--- src/rtl/stable_timer.sv ---
// Free-running stable counter with snapshot register and a one-shot/periodic
// countdown timer that raises a sticky interrupt.
module stable_timer #(
    parameter int CNT_W    = 64,
    parameter int TIMER_W  = 32,
    parameter int PRESCALE = 1
) (
    input  logic               clk,
    input  logic               rst_n,
    output logic [CNT_W-1:0]   cnt_o,
    input  logic               cnt_snap_i,
    output logic [CNT_W-1:0]   cnt_snap_o,
    input  logic               tcfg_we,
    input  logic [TIMER_W-1:0] tcfg_wdata,
    output logic [TIMER_W-1:0] tcfg_o,
    output logic [TIMER_W-1:0] tval_o,
    input  logic               ticlr_we,
    output logic               timer_int_o
);

    localparam int PRE_W = (PRESCALE > 1) ? $clog2(PRESCALE) : 1;
    localparam logic [PRE_W-1:0] PRE_MAX = PRE_W'(PRESCALE - 1);

    typedef enum logic {
        T_IDLE,
        T_RUN
    } timer_state_e;

    logic [PRE_W-1:0]   pre_cnt_q, pre_cnt_d;
    logic [CNT_W-1:0]   cnt_q, cnt_d;
    logic [CNT_W-1:0]   snap_q, snap_d;
    logic [TIMER_W-1:0] tcfg_q, tcfg_d;
    logic [TIMER_W-1:0] tval_q, tval_d;
    logic               int_q, int_d;
    logic               tick;
    logic               expire;
    logic [TIMER_W-1:0] reload_val;
    timer_state_e       timer_state;

    always_comb begin
        tick      = (pre_cnt_q == PRE_MAX);
        pre_cnt_d = tick ? '0 : pre_cnt_q + PRE_W'(1);
        cnt_d     = tick ? cnt_q + CNT_W'(1) : cnt_q;
        snap_d    = cnt_snap_i ? cnt_q : snap_q;
    end

    // The timer state is derived from config and count; a config write
    // overrides any decrement and suppresses an expiry in the same cycle.
    always_comb begin
        reload_val  = {tcfg_q[TIMER_W-1:2], 2'b00};
        timer_state = (tcfg_q[0] && (tval_q != '0)) ? T_RUN : T_IDLE;
        expire      = 1'b0;
        tcfg_d      = tcfg_q;
        tval_d      = tval_q;
        if (tcfg_we) begin
            tcfg_d = tcfg_wdata;
            tval_d = {tcfg_wdata[TIMER_W-1:2], 2'b00};
        end else if ((timer_state == T_RUN) && tick) begin
            if (tval_q == TIMER_W'(1)) begin
                expire = 1'b1;
                tval_d = tcfg_q[1] ? reload_val : '0;
            end else begin
                tval_d = tval_q - TIMER_W'(1);
            end
        end
    end

    always_comb begin
        int_d = int_q;
        if (expire) begin
            int_d = 1'b1;
        end else if (ticlr_we) begin
            int_d = 1'b0;
        end
    end

    always_ff @(posedge clk) begin
        if (!rst_n) begin
            pre_cnt_q <= '0;
            cnt_q     <= '0;
            snap_q    <= '0;
            tcfg_q    <= '0;
            tval_q    <= '0;
            int_q     <= 1'b0;
        end else begin
            pre_cnt_q <= pre_cnt_d;
            cnt_q     <= cnt_d;
            snap_q    <= snap_d;
            tcfg_q    <= tcfg_d;
            tval_q    <= tval_d;
            int_q     <= int_d;
        end
    end

    assign cnt_o       = cnt_q;
    assign cnt_snap_o  = snap_q;
    assign tcfg_o      = tcfg_q;
    assign tval_o      = tval_q;
    assign timer_int_o = int_q;

endmodule

--- config.mk ---
export PLATFORM = asap7
export DESIGN_NAME = stable_timer
export DESIGN_NICKNAME = d
export VERILOG_FILES = /design/src/rtl/stable_timer.sv
export SDC_FILE = /design/constraint.sdc
export NUM_CORES = 1
export LEC_CHECK = 0
export BUFFER_PORTS_ARGS = -buffer_cell BUFx4_ASAP7_75t_R
export CORE_UTILIZATION = 40
export CORNER = BC
export DETAILED_ROUTE_END_ITERATION = 8
export SETUP_SLACK_MARGIN = 15.0
export SLEW_MARGIN = 20
export SYNTH_ARGS = -nofsm -noshare
export SYNTH_HDL_FRONTEND = slang
export SYNTH_SLANG_ARGS = --single-unit
--- constraint.sdc ---
# times in ps, capacitances in fF
create_clock -name clk -period 410 [get_ports clk]
set_input_delay 82 -clock clk [delete_from_list [all_inputs] [get_ports clk]]
set_output_delay 82 -clock clk [all_outputs]
set_load 10 [all_outputs]
--- asap7_excerpts/config.mk ---
# Some lines of asap7/config.mk
# A value set with ?= is a default, which the design's own settings replace.
export DONT_USE_CELLS          = *x1p*_ASAP7* *xp*_ASAP7*
export DONT_USE_CELLS          += SDF* ICG*
export IO_PLACER_H             ?= M4
export IO_PLACER_V             ?= M5
export MIN_ROUTING_LAYER       ?= M2
export MIN_CLK_ROUTING_LAYER   ?= M4
export MAX_ROUTING_LAYER       ?= M7
--- asap7_excerpts/tech.lef ---
# Some lines of asap7/lef/asap7_tech_1x_201209.lef
LAYER M1
  TYPE ROUTING ;
  DIRECTION VERTICAL ;
  PITCH 0.036 ;
  WIDTH 0.018 ;
END M1
LAYER M2
  TYPE ROUTING ;
  DIRECTION HORIZONTAL ;
  WIDTH 0.018 ;
  PITCH 0.045 0.036 ;
END M2
LAYER M3
  TYPE ROUTING ;
  DIRECTION VERTICAL ;
  PITCH 0.036 ;
  WIDTH 0.018 ;
END M3
LAYER M4
  TYPE ROUTING ;
  DIRECTION HORIZONTAL ;
  PITCH 0.048 ;
  WIDTH 0.024 ;
END M4
LAYER M5
  TYPE ROUTING ;
  DIRECTION VERTICAL ;
  PITCH 0.048 ;
  WIDTH 0.024 ;
END M5
LAYER M6
  TYPE ROUTING ;
  DIRECTION HORIZONTAL ;
  PITCH 0.064 ;
  WIDTH 0.032 ;
END M6
LAYER M7
  TYPE ROUTING ;
  DIRECTION VERTICAL ;
  PITCH 0.064 ;
  WIDTH 0.032 ;
  TYPE ROUTING ;
  DIRECTION VERTICAL ;
END M7
# Some lines of asap7/lef/asap7sc7p5t_28_R_1x_220121a.lef
SITE asap7sc7p5t
  CLASS CORE ;
  SIZE 0.054 BY 0.270 ;
END asap7sc7p5t
--- asap7_excerpts/setRC.tcl ---
# Some lines of asap7/setRC.tcl
# kohm/um and fF/um, for estimates until the routed wires are extracted.
set_layer_rc -layer M2 -resistance 4.62311E-02 -capacitance 1.84542E-01
set_layer_rc -layer M3 -resistance 3.63251E-02 -capacitance 1.53955E-01
set_layer_rc -layer M4 -resistance 2.03083E-02 -capacitance 1.89434E-01
set_layer_rc -layer M5 -resistance 1.93005E-02 -capacitance 1.71593E-01
set_layer_rc -layer M6 -resistance 1.18619E-02 -capacitance 1.76146E-01
set_layer_rc -layer M7 -resistance 1.25311E-02 -capacitance 1.47030E-01
set_wire_rc -signal -resistance 3.23151E-02 -capacitance 1.73323E-01
set_wire_rc -clock -resistance 5.13971E-02 -capacitance 1.44549E-01
--- asap7_excerpts/cells.lib ---
/* Excerpt of the cell library that the flow read, with its values unchanged. Cells: for some kinds
   of gate, the type with the most instances after synthesis. Some cells of the worst setup path
   after layout are included. Some of that path's arcs have their delay table, with only the index
   points near the path's slews and loads. Units and nominal conditions, the same in each file, are
   given once. Everything else is left out. */
/* asap7/lib/NLDM/asap7sc7p5t_AO_RVT_FF_nldm_211120.lib.gz */
library (asap7sc7p5t_AO_RVT_FF_nldm_211120) {
  delay_model : table_lookup;
  capacitive_load_unit (1,ff);
  leakage_power_unit : "1pW";
  time_unit : "1ps";
  voltage_unit : "1V";
  input_threshold_pct_fall : 50;
  input_threshold_pct_rise : 50;
  nom_temperature : 0;
  nom_voltage : 0.77;
  output_threshold_pct_fall : 50;
  output_threshold_pct_rise : 50;
  slew_lower_threshold_pct_fall : 10;
  slew_lower_threshold_pct_rise : 10;
  slew_upper_threshold_pct_fall : 90;
  slew_upper_threshold_pct_rise : 90;
  operating_conditions (PVT_0P77V_0C) {
    process : 1;
    temperature : 0;
    voltage : 0.77;
  }
  lu_table_template (delay_template_7x7_x1) {
    variable_1 : input_net_transition;
    variable_2 : total_output_net_capacitance;
  }
  cell (AO31x2_ASAP7_75t_R) {
    area : 0.23328;
    pin (Y) {
      direction : output;
      function : "(A1 * A2 * A3) + (B)";
      timing () {
        related_pin : "A2";
        timing_sense : positive_unate;
        timing_type : combinational;
        cell_rise (delay_template_7x7_x1) {
          index_1 ("20, 40, 80, 160");
          index_2 ("2.88, 5.76, 11.52, 23.04");
          values ( \
            "21.2461, 25.6403, 33.6053, 48.9628", \
            "24.0438, 28.4983, 36.5846, 51.9967", \
            "28.1472, 32.6413, 40.7105, 56.2372", \
            "33.8141, 38.4161, 46.507, 62.0104" \
          );
        }
      }
    }
    pin (A1) {
      direction : input;
      capacitance : 1.23661;
      rise_capacitance : 1.22024;
      fall_capacitance : 1.23661;
    }
    pin (A2) {
      direction : input;
      capacitance : 1.15767;
      rise_capacitance : 1.15767;
      fall_capacitance : 1.15603;
    }
    pin (A3) {
      direction : input;
      capacitance : 1.1476;
      rise_capacitance : 1.1476;
      fall_capacitance : 1.14603;
    }
    pin (B) {
      direction : input;
      capacitance : 0.995971;
      rise_capacitance : 0.995971;
      fall_capacitance : 0.99529;
    }
  }
}
/* asap7/lib/NLDM/asap7sc7p5t_INVBUF_RVT_FF_nldm_220122.lib.gz */
library (asap7sc7p5t_INVBUF_RVT_FF_nldm_211120) {
  lu_table_template (delay_template_7x7_x1) {
    variable_1 : input_net_transition;
    variable_2 : total_output_net_capacitance;
  }
  cell (BUFx3_ASAP7_75t_R) {
    area : 0.08748;
    pin (Y) {
      direction : output;
      function : "A";
      timing () {
        related_pin : "A";
        timing_sense : positive_unate;
        timing_type : combinational;
        cell_rise (delay_template_7x7_x1) {
          index_1 ("10, 20, 40");
          index_2 ("23.04, 46.08");
          values ( \
            "33.2555, 53.6453", \
            "35.9459, 56.3511", \
            "39.6587, 60.0748" \
          );
        }
      }
    }
    pin (A) {
      direction : input;
      capacitance : 0.693513;
      rise_capacitance : 0.693366;
      fall_capacitance : 0.693513;
    }
  }
  cell (INVx1_ASAP7_75t_R) {
    area : 0.04374;
    leakage_power () {
      value : 32.6162;
    }
    pin (Y) {
      direction : output;
      function : "!A";
    }
    pin (A) {
      direction : input;
      capacitance : 0.683716;
      rise_capacitance : 0.683678;
      fall_capacitance : 0.683716;
    }
  }
}
/* asap7/lib/NLDM/asap7sc7p5t_OA_RVT_FF_nldm_211120.lib.gz */
library (asap7sc7p5t_OA_RVT_FF_nldm_211120) {
  cell (OA211x2_ASAP7_75t_R) {
    area : 0.11664;
    leakage_power () {
      value : 109.87;
    }
    pin (Y) {
      direction : output;
      function : "(A1 * B * C) + (A2 * B * C)";
    }
    pin (A1) {
      direction : input;
      capacitance : 0.541166;
      rise_capacitance : 0.536639;
      fall_capacitance : 0.541166;
    }
    pin (A2) {
      direction : input;
      capacitance : 0.570419;
      rise_capacitance : 0.570067;
      fall_capacitance : 0.570419;
    }
    pin (B) {
      direction : input;
      capacitance : 0.437017;
      rise_capacitance : 0.437017;
      fall_capacitance : 0.430291;
    }
    pin (C) {
      direction : input;
      capacitance : 0.447261;
      rise_capacitance : 0.447261;
      fall_capacitance : 0.439142;
    }
  }
}
/* asap7/lib/NLDM/asap7sc7p5t_SIMPLE_RVT_FF_nldm_211120.lib.gz */
library (asap7sc7p5t_SIMPLE_RVT_FF_nldm_250407) {
  lu_table_template (delay_template_7x7) {
    variable_1 : input_net_transition;
    variable_2 : total_output_net_capacitance;
  }
  cell (AND3x1_ASAP7_75t_R) {
    area : 0.08748;
    pin (Y) {
      direction : output;
      function : "(A * B * C)";
      timing () {
        related_pin : "C";
        timing_sense : positive_unate;
        timing_type : combinational;
        cell_rise (delay_template_7x7) {
          index_1 ("20, 40, 80");
          index_2 ("0.72, 1.44, 2.88");
          values ( \
            "19.0026, 21.6116, 26.0782", \
            "20.7297, 23.4116, 27.9541", \
            "23.4045, 26.1564, 30.7353" \
          );
        }
      }
    }
    pin (A) {
      direction : input;
      capacitance : 0.653322;
      rise_capacitance : 0.652422;
      fall_capacitance : 0.653322;
    }
    pin (B) {
      direction : input;
      capacitance : 0.612447;
      rise_capacitance : 0.612447;
      fall_capacitance : 0.601276;
    }
    pin (C) {
      direction : input;
      capacitance : 0.645417;
      rise_capacitance : 0.645417;
      fall_capacitance : 0.633478;
    }
  }
  cell (AND5x2_ASAP7_75t_R) {
    area : 0.2916;
    pin (Y) {
      direction : output;
      function : "(A * B * C * D * E)";
      timing () {
        related_pin : "C";
        timing_sense : positive_unate;
        timing_type : combinational;
        cell_rise (delay_template_7x7) {
          index_1 ("40, 80");
          index_2 ("5.76, 11.52");
          values ( \
            "39.9839, 49.1504", \
            "43.9244, 53.265" \
          );
        }
      }
    }
    pin (A) {
      direction : input;
      capacitance : 1.08663;
      rise_capacitance : 1.08328;
      fall_capacitance : 1.08663;
    }
    pin (B) {
      direction : input;
      capacitance : 1.0386;
      rise_capacitance : 1.0386;
      fall_capacitance : 1.00759;
    }
    pin (C) {
      direction : input;
      capacitance : 1.07039;
      rise_capacitance : 1.07039;
      fall_capacitance : 1.03911;
    }
    pin (D) {
      direction : input;
      capacitance : 1.03709;
      rise_capacitance : 1.03709;
      fall_capacitance : 1.00225;
    }
    pin (E) {
      direction : input;
      capacitance : 1.02537;
      rise_capacitance : 1.02537;
      fall_capacitance : 0.990492;
    }
  }
  cell (NAND2x1_ASAP7_75t_R) {
    area : 0.08748;
    cell_leakage_power : 73.0228;
    leakage_power () {
      value : 73.0228;
    }
    pin (Y) {
      direction : output;
      function : "(!A) + (!B)";
    }
    pin (A) {
      direction : input;
      capacitance : 1.07898;
      rise_capacitance : 1.07898;
      fall_capacitance : 1.04531;
    }
    pin (B) {
      direction : input;
      capacitance : 1.08055;
      rise_capacitance : 1.07894;
      fall_capacitance : 1.08055;
    }
  }
}
/* asap7/lib/NLDM/asap7sc7p5t_SEQ_RVT_FF_nldm_220123.lib */
library (asap7sc7p5t_SEQ_RVT_FF_nldm_220123) {
  lu_table_template (delay_template_7x7) {
    variable_1 : input_net_transition;
    variable_2 : total_output_net_capacitance;
  }
  cell (DFFHQNx1_ASAP7_75t_R) {
    area : 0.2916;
    leakage_power () {
      value : 150.698;
    }
    pin (QN) {
      direction : output;
      function : "IQN";
      timing () {
        related_pin : "CLK";
        timing_sense : non_unate;
        timing_type : rising_edge;
        cell_rise (delay_template_7x7) {
          index_1 ("5, 10, 20");
          index_2 ("2.88, 5.76, 11.52, 23.04");
          values ( \
            "42.5329, 51.6495, 67.6078, 98.0141", \
            "44.0722, 53.2093, 69.1807, 99.5755", \
            "46.6707, 55.7888, 71.7458, 102.15" \
          );
        }
      }
    }
    pin (CLK) {
      direction : input;
      capacitance : 0.52201;
      rise_capacitance : 0.517449;
      fall_capacitance : 0.52201;
    }
    pin (D) {
      direction : input;
      capacitance : 0.62135;
      rise_capacitance : 0.62135;
      fall_capacitance : 0.619256;
    }
    ff (IQN,IQNN) {
      clocked_on : "CLK";
      next_state : "!D";
    }
  }
}
# ---- Word-level counts from Yosys, hierarchy flattened
# Cells that the tools add are included.
dict set report totals {
  reg_bits 194
  in_bits 37
  output_inout_bits 193
  word_cells 30
}
dict set report classes {
  n_addsub 3
  n_eq_ne 1
  mux 10
  bitwise 2
  reduce_logical 7
}
# op n
set ops {}
lappend ops {{$mux 32} 4}
lappend ops {{$add 64x1->64 const B} 1}
lappend ops {{$eq 32x1->1 const B} 1}
lappend ops {{$reduce_bool 32->1} 1}
lappend ops {{$sub 32x1->32 const B} 1}
lappend ops {{$mux 1} 6}
lappend ops {{$reduce_bool 2->1} 2}
lappend ops {{$logic_and 1x1->1} 2}
lappend ops {{$not 1->1} 2}
lappend ops {{$reduce_and 2->1} 1}
lappend ops {{$reduce_or 2->1} 1}
lappend ops {{$add 1x1->1 const B} 1}

# ---- Depth between registers and ports, before layout
dict set report depth {
  word_depth 7
  ltp_mapped 9
  mapped_depth_nobuf 6
}

# ---- Worst setup path after synthesis
# No wires, ideal clock.
dict set report synth_timing {
  path_kind {reg-to-reg}
  startpoint {register cnt_q[5], in the netlist cnt_o[5]}
  endpoint {register cnt_q[63], in the netlist cnt_o[63]}
  setup_time_ps 14.9
  arrival_ps 221.9
  t_required_ps 395.1
  path_slack_ps 173.2
  stages_incl_launch_ff 8
  n_path_buf 1
  period_less_slack_ps 236.8
  cell_sequence {DFFHQNx1 > OR5x1 > OR3x1 > BUFx6f > OR5x1 > OR4x1 > XNOR2x1 > AND2x4}
}
dict set report synth_between {
  elab_chain_len 1
}
# item line_no
set synth_rtl {}
lappend synth_rtl {{from (decl)} 30} ;# logic [CNT_W-1:0] cnt_q, cnt_d;
lappend synth_rtl {{from (signal assigned)} 87} ;# cnt_q <= cnt_d;
lappend synth_rtl {{$add 64x1->64} 43} ;# cnt_d = tick ? cnt_q + CNT_W'(1) : cnt_q;
# No other way between the ends.
# A chain may end at the register's enable or synchronous reset.

# ---- Worst setup path after layout
dict set report layout_timing {
  startpoint {register tval_q[3], in the netlist tval_o[3]}
  endpoint {register tval_q[19], in the netlist tval_o[19]}
}
dict set report layout_between {
  elab_chain_len 5
  elab_cells_between_ends 10
  classes_between {add/sub: 1; eq/ne: 1; mux: 4; reduce/logical: 4}
}
# item line_no
set layout_rtl {}
lappend layout_rtl {{from (decl)} 33} ;# logic [TIMER_W-1:0] tval_q, tval_d;
lappend layout_rtl {{from (signal assigned)} 90} ;# tval_q <= tval_d;
lappend layout_rtl {{parallel branches: the longest is 5 deep, another holds $sub 32x1->32} n/a}
# Parallel ways; which one is timed is not known. The select of a mux whose other input is x is not followed.

# ---- Use of the excerpt's cells after synthesis
# cell_type n area_um2
set synth_cells_by_type {}
lappend synth_cells_by_type {INVx1 196 8.573}
lappend synth_cells_by_type {DFFHQNx1 194 56.570}
lappend synth_cells_by_type {NAND2x1 102 8.923}
lappend synth_cells_by_type {OA211x2 95 11.081}
lappend synth_cells_by_type {AND3x1 56 4.899}
lappend synth_cells_by_type {BUFx3 7 0.612}
lappend synth_cells_by_type {AND5x2 1 0.292}
lappend synth_cells_by_type {AO31x2 1 0.233}
lappend synth_cells_by_type {{types not in the excerpt (26)} 487 51.890}
lappend synth_cells_by_type {total 1139 143.074}

# ---- Worst setup path after layout, arc by arc
# With extracted wires. A load is pins plus wire; the timer also models wire resistance, so a delay can differ from the table's value at that load.
dict set report layout_launch {
  path_kind {reg-to-reg}
  launch_clock_arrival_ps 63.0
}
# cell_type arc edge_in_out wire_delay_in_ps input_slew_ps fanout load_cap_fF arc_delay_ps
set layout_arcs {}
lappend layout_arcs {DFFHQNx1 CLK->QN rise->rise 0.0 13.4 6 6.61 56.2}
lappend layout_arcs {AND5x2 C->Y rise->rise 0.5 48.1 9 7.05 42.2}
lappend layout_arcs {AND3x1 B->Y rise->rise 1.4 30.8 11 9.26 44.7}
lappend layout_arcs {AO31x2 A2->Y rise->rise 1.4 62.2 13 10.87 36.5}
lappend layout_arcs {BUFx3 A->Y rise->rise 0.7 39.9 26 24.61 38.0}
lappend layout_arcs {AND3x1 C->Y rise->rise 6.8 60.1 1 0.74 22.1}
lappend layout_arcs {AO21x1 B->Y rise->rise 0.1 11.1 1 0.51 11.5}
lappend layout_arcs {AO22x1 A2->Y rise->rise 0.0 7.4 1 0.91 17.3}
dict set report layout_capture {
  arrival_ps 342.6
  t_required_ps 463.8
  path_slack_ps 121.1
}

==> flow_metrics.env <==
export IMPL_outcome="finished, final reports clean"
export IMPL_synth_area_per_cell_um2=0.126
export IMPL_critPathRequiredTime_ps=464
export IMPL_antenna_cells=0
export IMPL_syn_inst=1139
export IMPL_p_seq_frac=0.444
export IMPL_grt_pass1_vias=9600
export IMPL_grt_overflow_total=0
export IMPL_postCtsHoldBufs=0
export IMPL_layout_commonest_cell="BUFx4"
export IMPL_synth_xor_area_frac=0.0857
export IMPL_fmax_mhz=3460
export IMPL_htreeDepth=4
export IMPL_drt_iter0_drc=286
export IMPL_syn_num_nets=1176
export IMPL_port_buffers=229
export IMPL_irDropWorstVdd_mv=3.53
export IMPL_clock_sinks=194
export IMPL_whs_path_depth=2
export IMPL_area_growth_pct=18.8
export IMPL_routedWlPerCell_um=2.34
export IMPL_finalMaxSlewViolations=0
export IMPL_rsz0062_at_grt="false"
export IMPL_reg2reg_from="tval_o[3]"
export IMPL_powerDensity_mw_per_mm2=10200
export IMPL_grt_pass1_wl_um=5160
export IMPL_synth_top_area_frac=0.395
export IMPL_pwr_share_clk=0.357
export IMPL_yosys_most_used_dff="DFFHQNx1"
export IMPL_die_h_um=20.9
export IMPL_drt_total_wl_um=3430
export IMPL_ys_seq_area_frac=0.395
export IMPL_dr_pass1_iters=4
export IMPL_grt_max_degree=87
export IMPL_grtUsageTotal=0.0929
export IMPL_setup_viol=0
export IMPL_switching_share=0.285
export IMPL_mostFrequentLayoutCells="BUFx4 (230), INVx1 (195), DFFHQNx1 (194)"
export IMPL_synth_top_cell_by_area="DFFHQNx1"
export IMPL_min_to="tval_o[14]"
export IMPL_tns_ps=0
export IMPL_vias=10600
export IMPL_insertion_delay_ps=64
export IMPL_drive_above_1_share=0.383
export IMPL_internal_power_w=0.00123
export IMPL_cp_arrival_ps=343
export IMPL_worst_setup_path_start_kind="flip-flop"
export IMPL_synth_simple_gate_area_frac=0.255
export IMPL_syn_area_um2=143
export IMPL_synthAdderAreaFrac=0
export IMPL_relSlewSlack=0.458
export IMPL_maxCapViolCount=0
export IMPL_yosysWarningCount=1
export IMPL_synth_compound_gate_area_share=0.157
export IMPL_drc=0
export IMPL_fillers=1841
export IMPL_place_inst=1434
export IMPL_cts_root_buf="BUFx4"
export IMPL_cts_tree="done"
export IMPL_cts_resized=0
export IMPL_async_reset_ff_frac=0
export IMPL_end_kind="flip-flop"
export IMPL_numCtsBuffers=17
export IMPL_hold_viol=0
export IMPL_fin_crit_sh=0.705
export IMPL_fin_crit_ps=289
export IMPL_p_switching_w=0.000491
export IMPL_hp_class="input port to flip-flop"
export IMPL_die_area_um2=437
export IMPL_io_pin_count=230
export IMPL_tightest_slew_ps=173
export IMPL_gp_congestion=0.555
export IMPL_clockBufferDepth=2
export IMPL_synth_comb_area_leader="simple AND/OR/NAND/NOR gates"
export IMPL_ff2ff_path_depth=7
export IMPL_crit_fanout=26
export IMPL_nNetsFinal=1352
export IMPL_cellLeakagePower_nw=112
export IMPL_antenna_left=0
export IMPL_r2r_slack_ps=121
export IMPL_rows=69
export IMPL_r2r_end="tval_o[19]"
export IMPL_hp_start="tcfg_wdata[14]"
export IMPL_core_region_area_um2=351
export IMPL_synth_cell_types=34
export IMPL_crit_type="flip-flop to flip-flop"
export IMPL_cts_clk_slew_worst_paths_ps=14
export IMPL_worst_clock_skew_ps=4.61
export IMPL_ys_ff_latch=194
export IMPL_postCtsSetupBuffers=0
export IMPL_synth_area_leaders="DFFHQNx1 (40%), OA211x2 (7.7%), XNOR2x2 (6.6%), NAND2x1 (6.2%), INVx1 (6.0%)"
export IMPL_combPwrFrac=0.199
export IMPL_start_util=0.408
export IMPL_viasPerCell=7.23
export IMPL_die_w_um=20.9
export IMPL_fin_cells=1463
export IMPL_post_dp_hpwl_um=2500
how the worst max path moves through the flow:
stage	startpoint	to	slack [ps]	depth (start not counted)
floorplan	cnt_o[5]	cnt_o[63]	173	7
global placement	tval_o[3]	tval_o[24]	125	5
finish	tval_o[3]	tval_o[19]	121	7
CTS	tval_o[3]	tval_o[24]	125	5
detailed placement	tval_o[3]	tval_o[24]	123	5
global route	tval_o[3]	tval_o[19]	114	7
logic make-up after synthesis:
| logic type | count (synthesis) |
|---|---|
| AND/OR/NAND/NOR | 393 |
| flip-flops | 194 |
| buffers and inverters | 275 |
| XOR/XNOR | 75 |
| AO/OA/AOI/OAI | 201 |
| other | 1 |
Yosys cell counts (14+ instances only):
cell type	count
NAND2x1	102
OA211x2	95
XNOR2x1	16
OR5x1	14
INVx1	196
DFFHQNx1	194
AO22x1	23
OR2x2	17
OAI21x1	15
OR4x1	47
XNOR2x2	59
AO21x1	51
AND4x1	15
OR3x1	59
AND2x2	57
AND3x1	56
BUFx2	60
layout make-up:
class                      instances  area (µm²)  share of cell area
multi-input combinational        669        71.3               0.419
sequential                       194        56.6               0.333
timing repair buffer             236        24.0               0.141
inverter                         196        8.59              0.0505
clock buffer                      23        4.90              0.0288
tap                              138        4.02              0.0237
clock inverter                     6       0.481             0.00283
tie                                1      0.0437            0.000257
per-layer routing:
metal  global-route usage  wire length (µm)
M2                  0.219              1410
M7                      0                 0
M4                 0.0415               353
M6                      0                 0
M5                 0.0231               117
M3                  0.172              1550
critical path, stage by stage (launching register included):
cell and delay [ps]:
DFFHQNx1 56, AND5x2 42, AND3x1 45, AO31x2 37
BUFx3 38, AND3x1 22, AO21x1 11, AO22x1 17
stage by stage:
step	hold WS, ps	util	area, µm²	total power [W]	setup slack, ps
4_1_cts	35.7	0.484	170	0.00173	125
2_1_floorplan	40.3	-	143	0.00105	173
5_1_grt	34.7	0.484	170	0.00176	114
3_3_place_gp	41.9	0.469	165	0.00113	125
6_report	38.7	0.484	170	0.00172	121
3_5_place_dp	42.0	0.469	165	0.00113	123
registers in the layout, indices dropped and copies added (netlist names):
| signal | count |
|---|---|
| cnt_snap_o | 64 |
| pre_cnt_q | 1 |
| tcfg_o | 32 |
| tval_o | 32 |
| timer_int_o | 1 |
| cnt_o | 64 |
power by group through the flow:
stage	clock network (W)	logic [W]	registers, W
final	0.000616	0.000343	0.000765
after global routing	0.000643	0.000355	0.000767
after CTS	0.000625	0.000344	0.000766
after detailed placement	0	0.000343	0.000788
after global placement	0	0.000343	0.000788
after floorplan	0	0.000269	0.000784
(Power assumes the default switching activity.)
